==> src/rtl/uart_pkg.sv <==
// Shared UART definitions: receiver state encoding, data width and synchronizer depth.
// Optional build macro UART_RX_PARITY_EN adds the receiver PARITY state.
package uart_pkg;

  localparam int unsigned UART_DATA_BITS  = 8;
  localparam int unsigned UART_SYNC_DEPTH = 2;
  localparam int unsigned UART_CNT_W      = 16;
  localparam int unsigned UART_BIT_CNT_W  = 3;

  // One-hot receiver states
  typedef enum logic [4:0] {
    RX_IDLE   = 5'b00001,
    RX_START  = 5'b00010,
    RX_DATA   = 5'b00100,
`ifdef UART_RX_PARITY_EN
    RX_PARITY = 5'b01000,
`endif
    RX_STOP   = 5'b10000
  } rx_state_e;

  // Effective clocks per bit: 0 selects the default, anything below 2 is raised to 2
  function automatic logic [UART_CNT_W-1:0] uart_eff_div(input logic [UART_CNT_W-1:0] div,
                                                         input logic [UART_CNT_W-1:0] dflt);
    logic [UART_CNT_W-1:0] n;
    n = (div == '0) ? dflt : div;
    if (n < UART_CNT_W'(2)) n = UART_CNT_W'(2);
    return n;
  endfunction

endpackage

==> src/rtl/uart_sync.sv <==
// Multi-flop synchronizer for an asynchronous single-bit input, with selectable reset value.
module uart_sync
  import uart_pkg::*;
#(
  parameter int unsigned DEPTH   = UART_SYNC_DEPTH,
  parameter logic        RST_VAL = 1'b1
) (
  input  logic clk,
  input  logic rst,
  input  logic d_i,
  output logic q_o
);

  logic [DEPTH-1:0] sync_q;

  // Shift the raw input through the flop chain
  always_ff @(posedge clk) begin
    if (!rst) sync_q <= {DEPTH{RST_VAL}};
    else      sync_q <= {sync_q[DEPTH-2:0], d_i};
  end

  assign q_o = sync_q[DEPTH-1];

endmodule

==> src/rtl/uart_rx.sv <==
// UART receiver, 8 data bits LSB first, runtime divisor, ready/valid output with overrun flag.
// Optional build macro UART_RX_PARITY_EN adds a parity bit (parity_odd / parity_err ports).
module uart_rx
  import uart_pkg::*;
#(
  parameter int unsigned CLOCK_FREQ    = 100000000,
  parameter int unsigned BAUD_RATE     = 115200,
  parameter int unsigned BAUD_CLOCK_NR = CLOCK_FREQ / BAUD_RATE
) (
  input  logic                      clk,
  input  logic                      rst,
  input  logic                      rxd,
  input  logic [UART_CNT_W-1:0]     baud_div,
  output logic [UART_DATA_BITS-1:0] rx_data,
  output logic                      rx_valid,
  input  logic                      rx_ready,
  output logic                      rx_busy,
  output logic                      frame_err,
  output logic                      overrun
`ifdef UART_RX_PARITY_EN
  ,
  output logic                      parity_err,
  input  logic                      parity_odd
`endif
);

  localparam int unsigned DW      = UART_DATA_BITS;
  localparam int unsigned CW      = UART_CNT_W;
  localparam int unsigned BW      = UART_BIT_CNT_W;
  localparam int unsigned FLUSH_W = $clog2(UART_SYNC_DEPTH + 1);
  localparam logic [CW-1:0] DFLT_DIV = CW'(BAUD_CLOCK_NR);

  logic               rxd_s;
  rx_state_e          state_q, state_d;
  logic [CW-1:0]      cnt_q, cnt_d;
  logic [BW-1:0]      bit_q, bit_d;
  logic [CW-1:0]      n_q, n_d;
  logic [DW-1:0]      shift_q, shift_d;
  logic [DW-1:0]      data_q, data_d;
  logic               valid_q, valid_d;
  logic               ferr_q, ferr_d;
  logic               ovr_q, ovr_d;
  logic               busy_q, busy_d;
  logic               prev_q;
  logic               armed_q;
  logic [FLUSH_W-1:0] flush_q;
  logic [CW-1:0]      n_eff;
  logic               start_edge;
  logic               deliver;
  logic               hs;
`ifdef UART_RX_PARITY_EN
  logic               perr_q, perr_d;
  logic               pbad_q, pbad_d;
`endif

  uart_sync #(
    .DEPTH   (UART_SYNC_DEPTH),
    .RST_VAL (1'b1)
  ) u_sync (
    .clk (clk),
    .rst (rst),
    .d_i (rxd),
    .q_o (rxd_s)
  );

  // Start-edge qualifier: armed only once the synchronizer has flushed and shown an idle line
  always_ff @(posedge clk) begin
    if (!rst) begin
      flush_q <= '0;
      armed_q <= 1'b0;
      prev_q  <= 1'b0;
    end else begin
      if (flush_q != FLUSH_W'(UART_SYNC_DEPTH)) flush_q <= flush_q + FLUSH_W'(1);
      armed_q <= armed_q | ((flush_q == FLUSH_W'(UART_SYNC_DEPTH)) & rxd_s);
      prev_q  <= rxd_s;
    end
  end

  assign n_eff      = uart_eff_div(baud_div, DFLT_DIV);
  assign start_edge = armed_q & prev_q & ~rxd_s;
  assign hs         = valid_q & rx_ready;

  // Frame sequencing, bit sampling and output handshake
  always_comb begin
    state_d = state_q;
    cnt_d   = cnt_q;
    bit_d   = bit_q;
    n_d     = n_q;
    shift_d = shift_q;
    data_d  = data_q;
    valid_d = valid_q;
    ferr_d  = 1'b0;
    ovr_d   = 1'b0;
    deliver = 1'b0;
`ifdef UART_RX_PARITY_EN
    perr_d  = 1'b0;
    pbad_d  = pbad_q;
`endif

    unique case (state_q)
      RX_IDLE: begin
        if (start_edge) begin
          state_d = RX_START;
          n_d     = n_eff;
          cnt_d   = (n_eff >> 1) - CW'(1);
`ifdef UART_RX_PARITY_EN
          pbad_d  = 1'b0;
`endif
        end
      end
      RX_START: begin
        if (cnt_q != '0) begin
          cnt_d = cnt_q - CW'(1);
        end else if (!rxd_s) begin
          state_d = RX_DATA;
          cnt_d   = n_q - CW'(1);
          bit_d   = '0;
        end else begin
          state_d = RX_IDLE;
        end
      end
      RX_DATA: begin
        if (cnt_q != '0) begin
          cnt_d = cnt_q - CW'(1);
        end else begin
          shift_d = {rxd_s, shift_q[DW-1:1]};
          cnt_d   = n_q - CW'(1);
          bit_d   = bit_q + BW'(1);
          if (bit_q == BW'(DW - 1)) begin
`ifdef UART_RX_PARITY_EN
            state_d = RX_PARITY;
`else
            state_d = RX_STOP;
`endif
          end
        end
      end
`ifdef UART_RX_PARITY_EN
      RX_PARITY: begin
        if (cnt_q != '0) begin
          cnt_d = cnt_q - CW'(1);
        end else begin
          if ((^shift_q ^ rxd_s) != parity_odd) begin
            perr_d = 1'b1;
            pbad_d = 1'b1;
          end
          cnt_d   = n_q - CW'(1);
          state_d = RX_STOP;
        end
      end
`endif
      RX_STOP: begin
        if (cnt_q != '0) begin
          cnt_d = cnt_q - CW'(1);
        end else begin
          state_d = RX_IDLE;
          cnt_d   = '0;
          if (rxd_s) begin
`ifdef UART_RX_PARITY_EN
            deliver = ~pbad_q;
`else
            deliver = 1'b1;
`endif
          end else begin
            ferr_d = 1'b1;
          end
        end
      end
      default: begin
        state_d = RX_IDLE;
        cnt_d   = '0;
      end
    endcase

    if (deliver) begin
      if (!valid_q || hs) begin
        data_d  = shift_q;
        valid_d = 1'b1;
      end else begin
        ovr_d = 1'b1;
      end
    end else if (hs) begin
      valid_d = 1'b0;
    end

    busy_d = (state_d != RX_IDLE);
  end

  // State and output registers
  always_ff @(posedge clk) begin
    if (!rst) begin
      state_q <= RX_IDLE;
      cnt_q   <= '0;
      bit_q   <= '0;
      n_q     <= '0;
      shift_q <= '0;
      data_q  <= '0;
      valid_q <= 1'b0;
      ferr_q  <= 1'b0;
      ovr_q   <= 1'b0;
      busy_q  <= 1'b0;
`ifdef UART_RX_PARITY_EN
      perr_q  <= 1'b0;
      pbad_q  <= 1'b0;
`endif
    end else begin
      state_q <= state_d;
      cnt_q   <= cnt_d;
      bit_q   <= bit_d;
      n_q     <= n_d;
      shift_q <= shift_d;
      data_q  <= data_d;
      valid_q <= valid_d;
      ferr_q  <= ferr_d;
      ovr_q   <= ovr_d;
      busy_q  <= busy_d;
`ifdef UART_RX_PARITY_EN
      perr_q  <= perr_d;
      pbad_q  <= pbad_d;
`endif
    end
  end

  assign rx_data   = data_q;
  assign rx_valid  = valid_q;
  assign rx_busy   = busy_q;
  assign frame_err = ferr_q;
  assign overrun   = ovr_q;
`ifdef UART_RX_PARITY_EN
  assign parity_err = perr_q;
`endif

endmodule

==> config.mk <==
export PLATFORM = ihp-sg13g2
export DESIGN_NAME = uart_rx
export DESIGN_NICKNAME = d
export VERILOG_FILES = /design/src/rtl/uart_pkg.sv /design/src/rtl/uart_sync.sv /design/src/rtl/uart_rx.sv
export SDC_FILE = /design/constraint.sdc
export NUM_CORES = 1
export LEC_CHECK = 0
export BUFFER_PORTS_ARGS = -buffer_cell sg13g2_buf_2
export CAP_MARGIN = 20
export CORE_MARGIN = 22
export CORE_UTILIZATION = 60
export DETAILED_ROUTE_END_ITERATION = 12
export GPL_ROUTABILITY_DRIVEN = 0
export PLACE_DENSITY = 0.88
export SETUP_SLACK_MARGIN = 0.05
export SYNTH_ARGS = -nofsm -noshare
export SYNTH_HDL_FRONTEND = slang
export SYNTH_HIERARCHICAL = 1
export SYNTH_SLANG_ARGS = --single-unit
==> constraint.sdc <==
create_clock -name clk -period 1.9 [get_ports clk]
set_input_delay 0.57 -clock clk [delete_from_list [all_inputs] [get_ports clk]]
set_output_delay 0.57 -clock clk [all_outputs]
set_load 0.005 [all_outputs]
; ---- After elaboration in Yosys (flattened, before gate mapping)
; Index checks and enable logic that the tools add are counted.
; W data, S select, Z words.
[totals]
wordCells = 84
input_bits = 20
output_inout_bits = 12
reg_bits = 66
[classes]
mux = 27
eq_ne = 14
n_addsub = 5
reduce_logical = 14
n_bitwise = 9
magnitude_cmp = 1
[op_table]
columns = cell, count
row1 = $mux W16, 7
row2 = $pmux W16 S4, 1
row3 = $sub A16 B1 Y16 const B, 2
row4 = $mux W5, 5
row5 = $pmux W5 S4, 1
row6 = $logic_not A16 Y1, 1
row7 = $lt A16 B2 Y1 const B, 1
row8 = $reduce_bool A16 Y1, 1
row9 = $sub A15 B1 Y16 const B, 1
row10 = $mux W3, 4
row11 = $reduce_and A2 Y1, 6
row12 = $ne A2 B2 Y1 const B, 5
row13 = $mux W1, 8
row14 = $pmux W3 S2, 1
row15 = $eq A5 B1 Y1 const B, 1
row16 = $eq A5 B2 Y1 const B, 1
row17 = $eq A5 B3 Y1 const B, 1
row18 = $eq A5 B5 Y1 const B, 1
row19 = $ne A5 B1 Y1 const B, 1
row20 = $and A1 B1 Y1, 4
row21 = $not A1 Y1, 4
row22 = $reduce_and A4 Y1, 1
row23 = $reduce_bool A2 Y1, 2
row24 = $add A3 B1 Y3 const B, 1
row25 = other kinds (9), 9

; ---- Depth between registers and ports, before layout
[logic_depth]
word_depth = 7
mapped_depth = 10
depth_no_buf = 6

; ---- Hierarchy
; The synthesis kept the hierarchy.
[by_module_without_submodules]
columns = module, cells_per_inst, instances, seq_area_each_um2, area_per_inst_um2
row1 = uart_rx, 474, 1, 3086.3, 7159.3
row2 = uart_sync, 5, 1, 98.0, 123.4

; ---- Worst setup path before layout
; No wires, ideal clock.
[synth_timing]
path_kind = input port to flip-flop
from = input port baud_div[10]
to = register cnt_q[13]
cell_stages = 6
path_buffers = 0
slack_ns = 0.331
t_required_ns = 1.775
setup_ns = 0.125
arrival_ns = 1.444
path_cell_list = nor4_2 nand3_1 or3_1 mux2_1 a221oi_1 a21oi_1
[synth_between]
elab_chain_cells = 7
[synth_rtl]
columns = item, line
row1 = "start, declared", uart_rx.sv:13  ; input logic [UART_CNT_W-1:0] baud_div,
row2 = $logic_not A16 Y1, uart_pkg.sv:25  ; n = (div == '0) ? dflt : div;
row3 = $mux W16 (*), uart_pkg.sv:25
row4 = $lt A16 B2 Y1, uart_pkg.sv:26  ; if (n < UART_CNT_W'(2)) n = UART_CNT_W'(2);
row5 = $mux W16 (*), uart_pkg.sv:26
row6 = $sub A15 B1 Y16 (*), uart_rx.sv:105  ; cnt_d = (n_eff >> 1) - CW'(1);
row7 = $mux W16 (*), uart_rx.sv:102  ; if (start_edge) begin
row8 = $pmux W16 S4 (*), uart_rx.sv:100  ; unique case (state_q)
row9 = "end signal, assigned", uart_rx.sv:208  ; cnt_q <= cnt_d;
row10 = "end, declared", uart_rx.sv:35  ; logic [CW-1:0] cnt_q, cnt_d;
; Every way passes the cells marked *; elsewhere a longest branch is shown, timed or not. The select of a mux whose other input is x is not followed.
; A chain may end at the register's enable or synchronous reset.

; ---- Worst setup path after layout
[layout_timing]
from = register cnt_q[0]
to = register cnt_q[0]
[layout_between]
elab_chain_cells = 3
[layout_rtl]
columns = item, line
row1 = $sub A16 B1 Y16 / $reduce_bool A16 Y1 (equally long branches), -
row2 = "$mux W16, or another cell as far along", uart_rx.sv:153  ; if (cnt_q != '0) begin
row3 = $pmux W16 S4 / $reduce_and A2 Y1 (equally long branches), -
; Several ways; a longest one is shown, not always the timed one.

==> flow_summary.json <==
{
  "outcome": "finished with violations",
  "violations": "fanout limit",
  "path_clk_slew_ns": 0.03,
  "yosys_warnings": 4,
  "die-area_um2": 23800,
  "crit_required_ns": 2.10,
  "peakVddDrop_mv": 4.64,
  "drt_first_pass_iters": 5,
  "timing.rr.start": "cnt_q[0]",
  "combPwrFrac_pct": 8.7,
  "fmax_ghz": 0.621,
  "cp-start-kind": "register",
  "numCtsBuffers": 17,
  "yosysSeqAreaShare_pct": 43.7,
  "tritoncts": "done",
  "swShare_pct": 18.9,
  "hp-class": "reg -> reg",
  "drc_errors": 0,
  "maxSlewViolCount": 0,
  "power_density_nw_per_um2": 391,
  "antenna_cells": 0,
  "slew_headroom_pct": 87.1,
  "synthFlopType": "dfrbpq_1",
  "avgRoutedWirePerCell_um": 22.7,
  "grt.busiest_layer": "Metal2",
  "num_rows": 28,
  "worst_slack_ns": 0.290,
  "p_leak_nw": 248,
  "power_w": 0.00325,
  "core_um2": 11600,
  "avgSynthCellArea_um2": 15.2,
  "holdBufCountCts": 0,
  "die-width_um": 154,
  "grt_pass1_wl_um": 22000,
  "grt_max_degree": 17,
  "globalRoutemetal2Util_pct": 20.9,
  "num-nets-final": 611,
  "use_metal4_pct": 0.292,
  "min-delay-start": "u_sync/sync_q[0]",
  "synth_most_common_cell": "dfrbpq_1",
  "dp_worst_setup_slack_ns": 0.165,
  "first_iter_violations": 197,
  "drv_fanout": 1,
  "yosys.area.top_type": "dfrbpq_1",
  "portBuffers": 31,
  "fillCellCount": 556,
  "antenna_found_initial": 0,
  "rsz0062_at_grt": "false",
  "synthCells": 479,
  "viasPerCell": 6.06,
  "pwr-share-seq_pct": 58.4,
  "dr_wl_metal3_um": 5890,
  "critPathKind": "reg -> reg",
  "ios": 32,
  "clock_power_share_pct": 32.9,
  "wl_metal4_um": 580,
  "utilization_pct": 71.5,
  "period_minus_slack_ns": 1.61,
  "syn2layout_area_growth_pct": 14.2,
  "internal-power_w": 0.00263,
  "fin_tns_setup_ns": 0,
  "drt_wl_total_um": 13700,
  "crit_fanout": 7,
  "regArea_um2": 3180,
  "ys_ff_latch": 65,
  "grt_pass1_vias": 3611,
  "drive_gt1_share_pct": 10.8,
  "wl_metal2_um": 7220,
  "synth.distinct_cells": 37,
  "final.period_utilization_pct": 84.7,
  "multi_input_area_um2": 3600,
  "worstMarginPinSlew_ns": 0.323,
  "grt.total_usage_pct": 8.11,
  "fin_skew_ns": 0.00526,
  "synth.top_cell.area_share_pct": 43.7,
  "cap_viol_max_count": 0,
  "clk_latency_ns": 0.33,
  "overflow": 0,
  "clockBufferDepth": 2,
  "start_util_pct": 62.6,
  "crit_start": "cnt_q[0]",
  "synthTopCellsByCount": "dfrbpq_1 (65), o21ai_1 (64), a21oi_1 (58)",
  "endpoint_kind": "register",
  "vias": 3658,
  "dieHeight_um": 154,
  "cp.arrival_ns": 1.81,
  "htreeDepth": 4,
  "ant_nets": 0,
  "setup_viol": 0,
  "synth_area_um2": 7280,
  "taps": 0,
  "hold_viol_final": 0,
  "hpwlAfterDp_um": 10500,
  "clock-root-buffer": "buf_4",
  "worst-r2r-setup-slack_ns": 0.29,
  "cts.sinks": 65,
  "synth_area_leaders": "dfrbpq_1 (44%), o21ai_1 (8.0%), a21oi_1 (7.2%)",
  "grt_util_metal3_pct": 12.3,
  "switchingPower_w": 0.000615
}
-- per-layer routing --
| metal | part of all wire [%] | vias up |
|---|---|---|
| Metal5 | 0 | - |
| Metal4 | 4.2 | 0 |
| Metal3 | 43 | 118 |
| Metal2 | 53 | 1647 |
| Metal1 | - | 1893 |
-- cell type report --
type | count | area share (%)
clock inverters | 15 | 0.982
clock buffers | 17 | 4.71
repair buffers | 67 | 6.63
inverters | 7 | 0.458
flip-flops and latches | 65 | 38.3
tie cells | 65 | 5.67
multi-input cells | 368 | 43.2
-- registers in the layout (all words and copies together), names as in the netlist --
| signal | flops |
|---|---|
| n_q | 16 |
| overrun | 1 |
| shift_q | 8 |
| u_sync/sync_q | 2 |
| flush_q | 2 |
| rx_data | 8 |
| state_q | 4 |
| armed_q | 1 |
| frame_err | 1 |
| cnt_q | 16 |
| prev_q | 1 |
| rx_valid | 1 |
| rx_busy | 1 |
| bit_q | 3 |
-- path summary, 6_finish.rpt --
check / end / cells after the start
hold reg to reg: u_sync/sync_q[1] / 1
setup / recovery: cnt_q[0] / 7
setup reg to reg: cnt_q[0] / 7
hold / removal: u_sync/sync_q[1] / 1
-- what timing repair did --
item | 4_1_cts | 5_1_grt
gates resized for setup | 0 | 0
setup buffers | 0 | 3
setup endpoints to repair | 0 | 1
hold endpoints to repair | 0 | 0
-- critical path, stage by stage, from the launching register on --
cell      delay [ns]
dfrbpq_1        0.24
nor4_2          0.23
and2_1          0.24
nand3_1         0.21
a21o_1          0.20
buf_1           0.16
o21ai_1         0.13
a21oi_1         0.06
-- cell usage in the layout, fill, tap and decap left out, types with 19 or more instances in the layout --
| master | n |
|---|---|
| dfrbpq_1 | 65 |
| tiehi | 65 |
| o21ai_1 | 64 |
| a21oi_1 | 58 |
| nand2_1 | 44 |
| nor2_1 | 34 |
| buf_1 | 34 |
| buf_2 | 32 |
| nand2b_1 | 28 |
| inv_1 | 22 |
| nand3_1 | 19 |
-- power groups by stage --
stage / Sequential [W] / Clock, W / Combinational, W
2_1_floorplan: 0.00191 / 0 / 0.000215
3_3_place_gp: 0.00191 / 0 / 0.000262
3_5_place_dp: 0.00191 / 0 / 0.000269
4_1_cts: 0.00190 / 0.00109 / 0.000272
5_1_grt: 0.00190 / 0.00114 / 0.000315
6_report: 0.00190 / 0.00107 / 0.000282
-- metrics by stage --
stage | hold slack [ns] | std cells | instance area (um2)
2_1_floorplan | 0.252 | 542 | 7740
3_3_place_gp | 0.256 | 569 | 7810
3_5_place_dp | 0.257 | 569 | 7810
4_1_cts | 0.273 | 601 | 8290
5_1_grt | 0.291 | 604 | 8320
6_report | 0.267 | 604 | 8320
-- logic make-up after synthesis --
| logic type | synth area share, % |
|---|---|
| compound gates | 18.3 |
| xor+xnor | 3.99 |
| buf+inv | 6.70 |
| flops | 43.7 |
| mux | 0.747 |
| other cells | 0.199 |
| simple gates | 26.4 |
(Power assumes the default switching activity.)
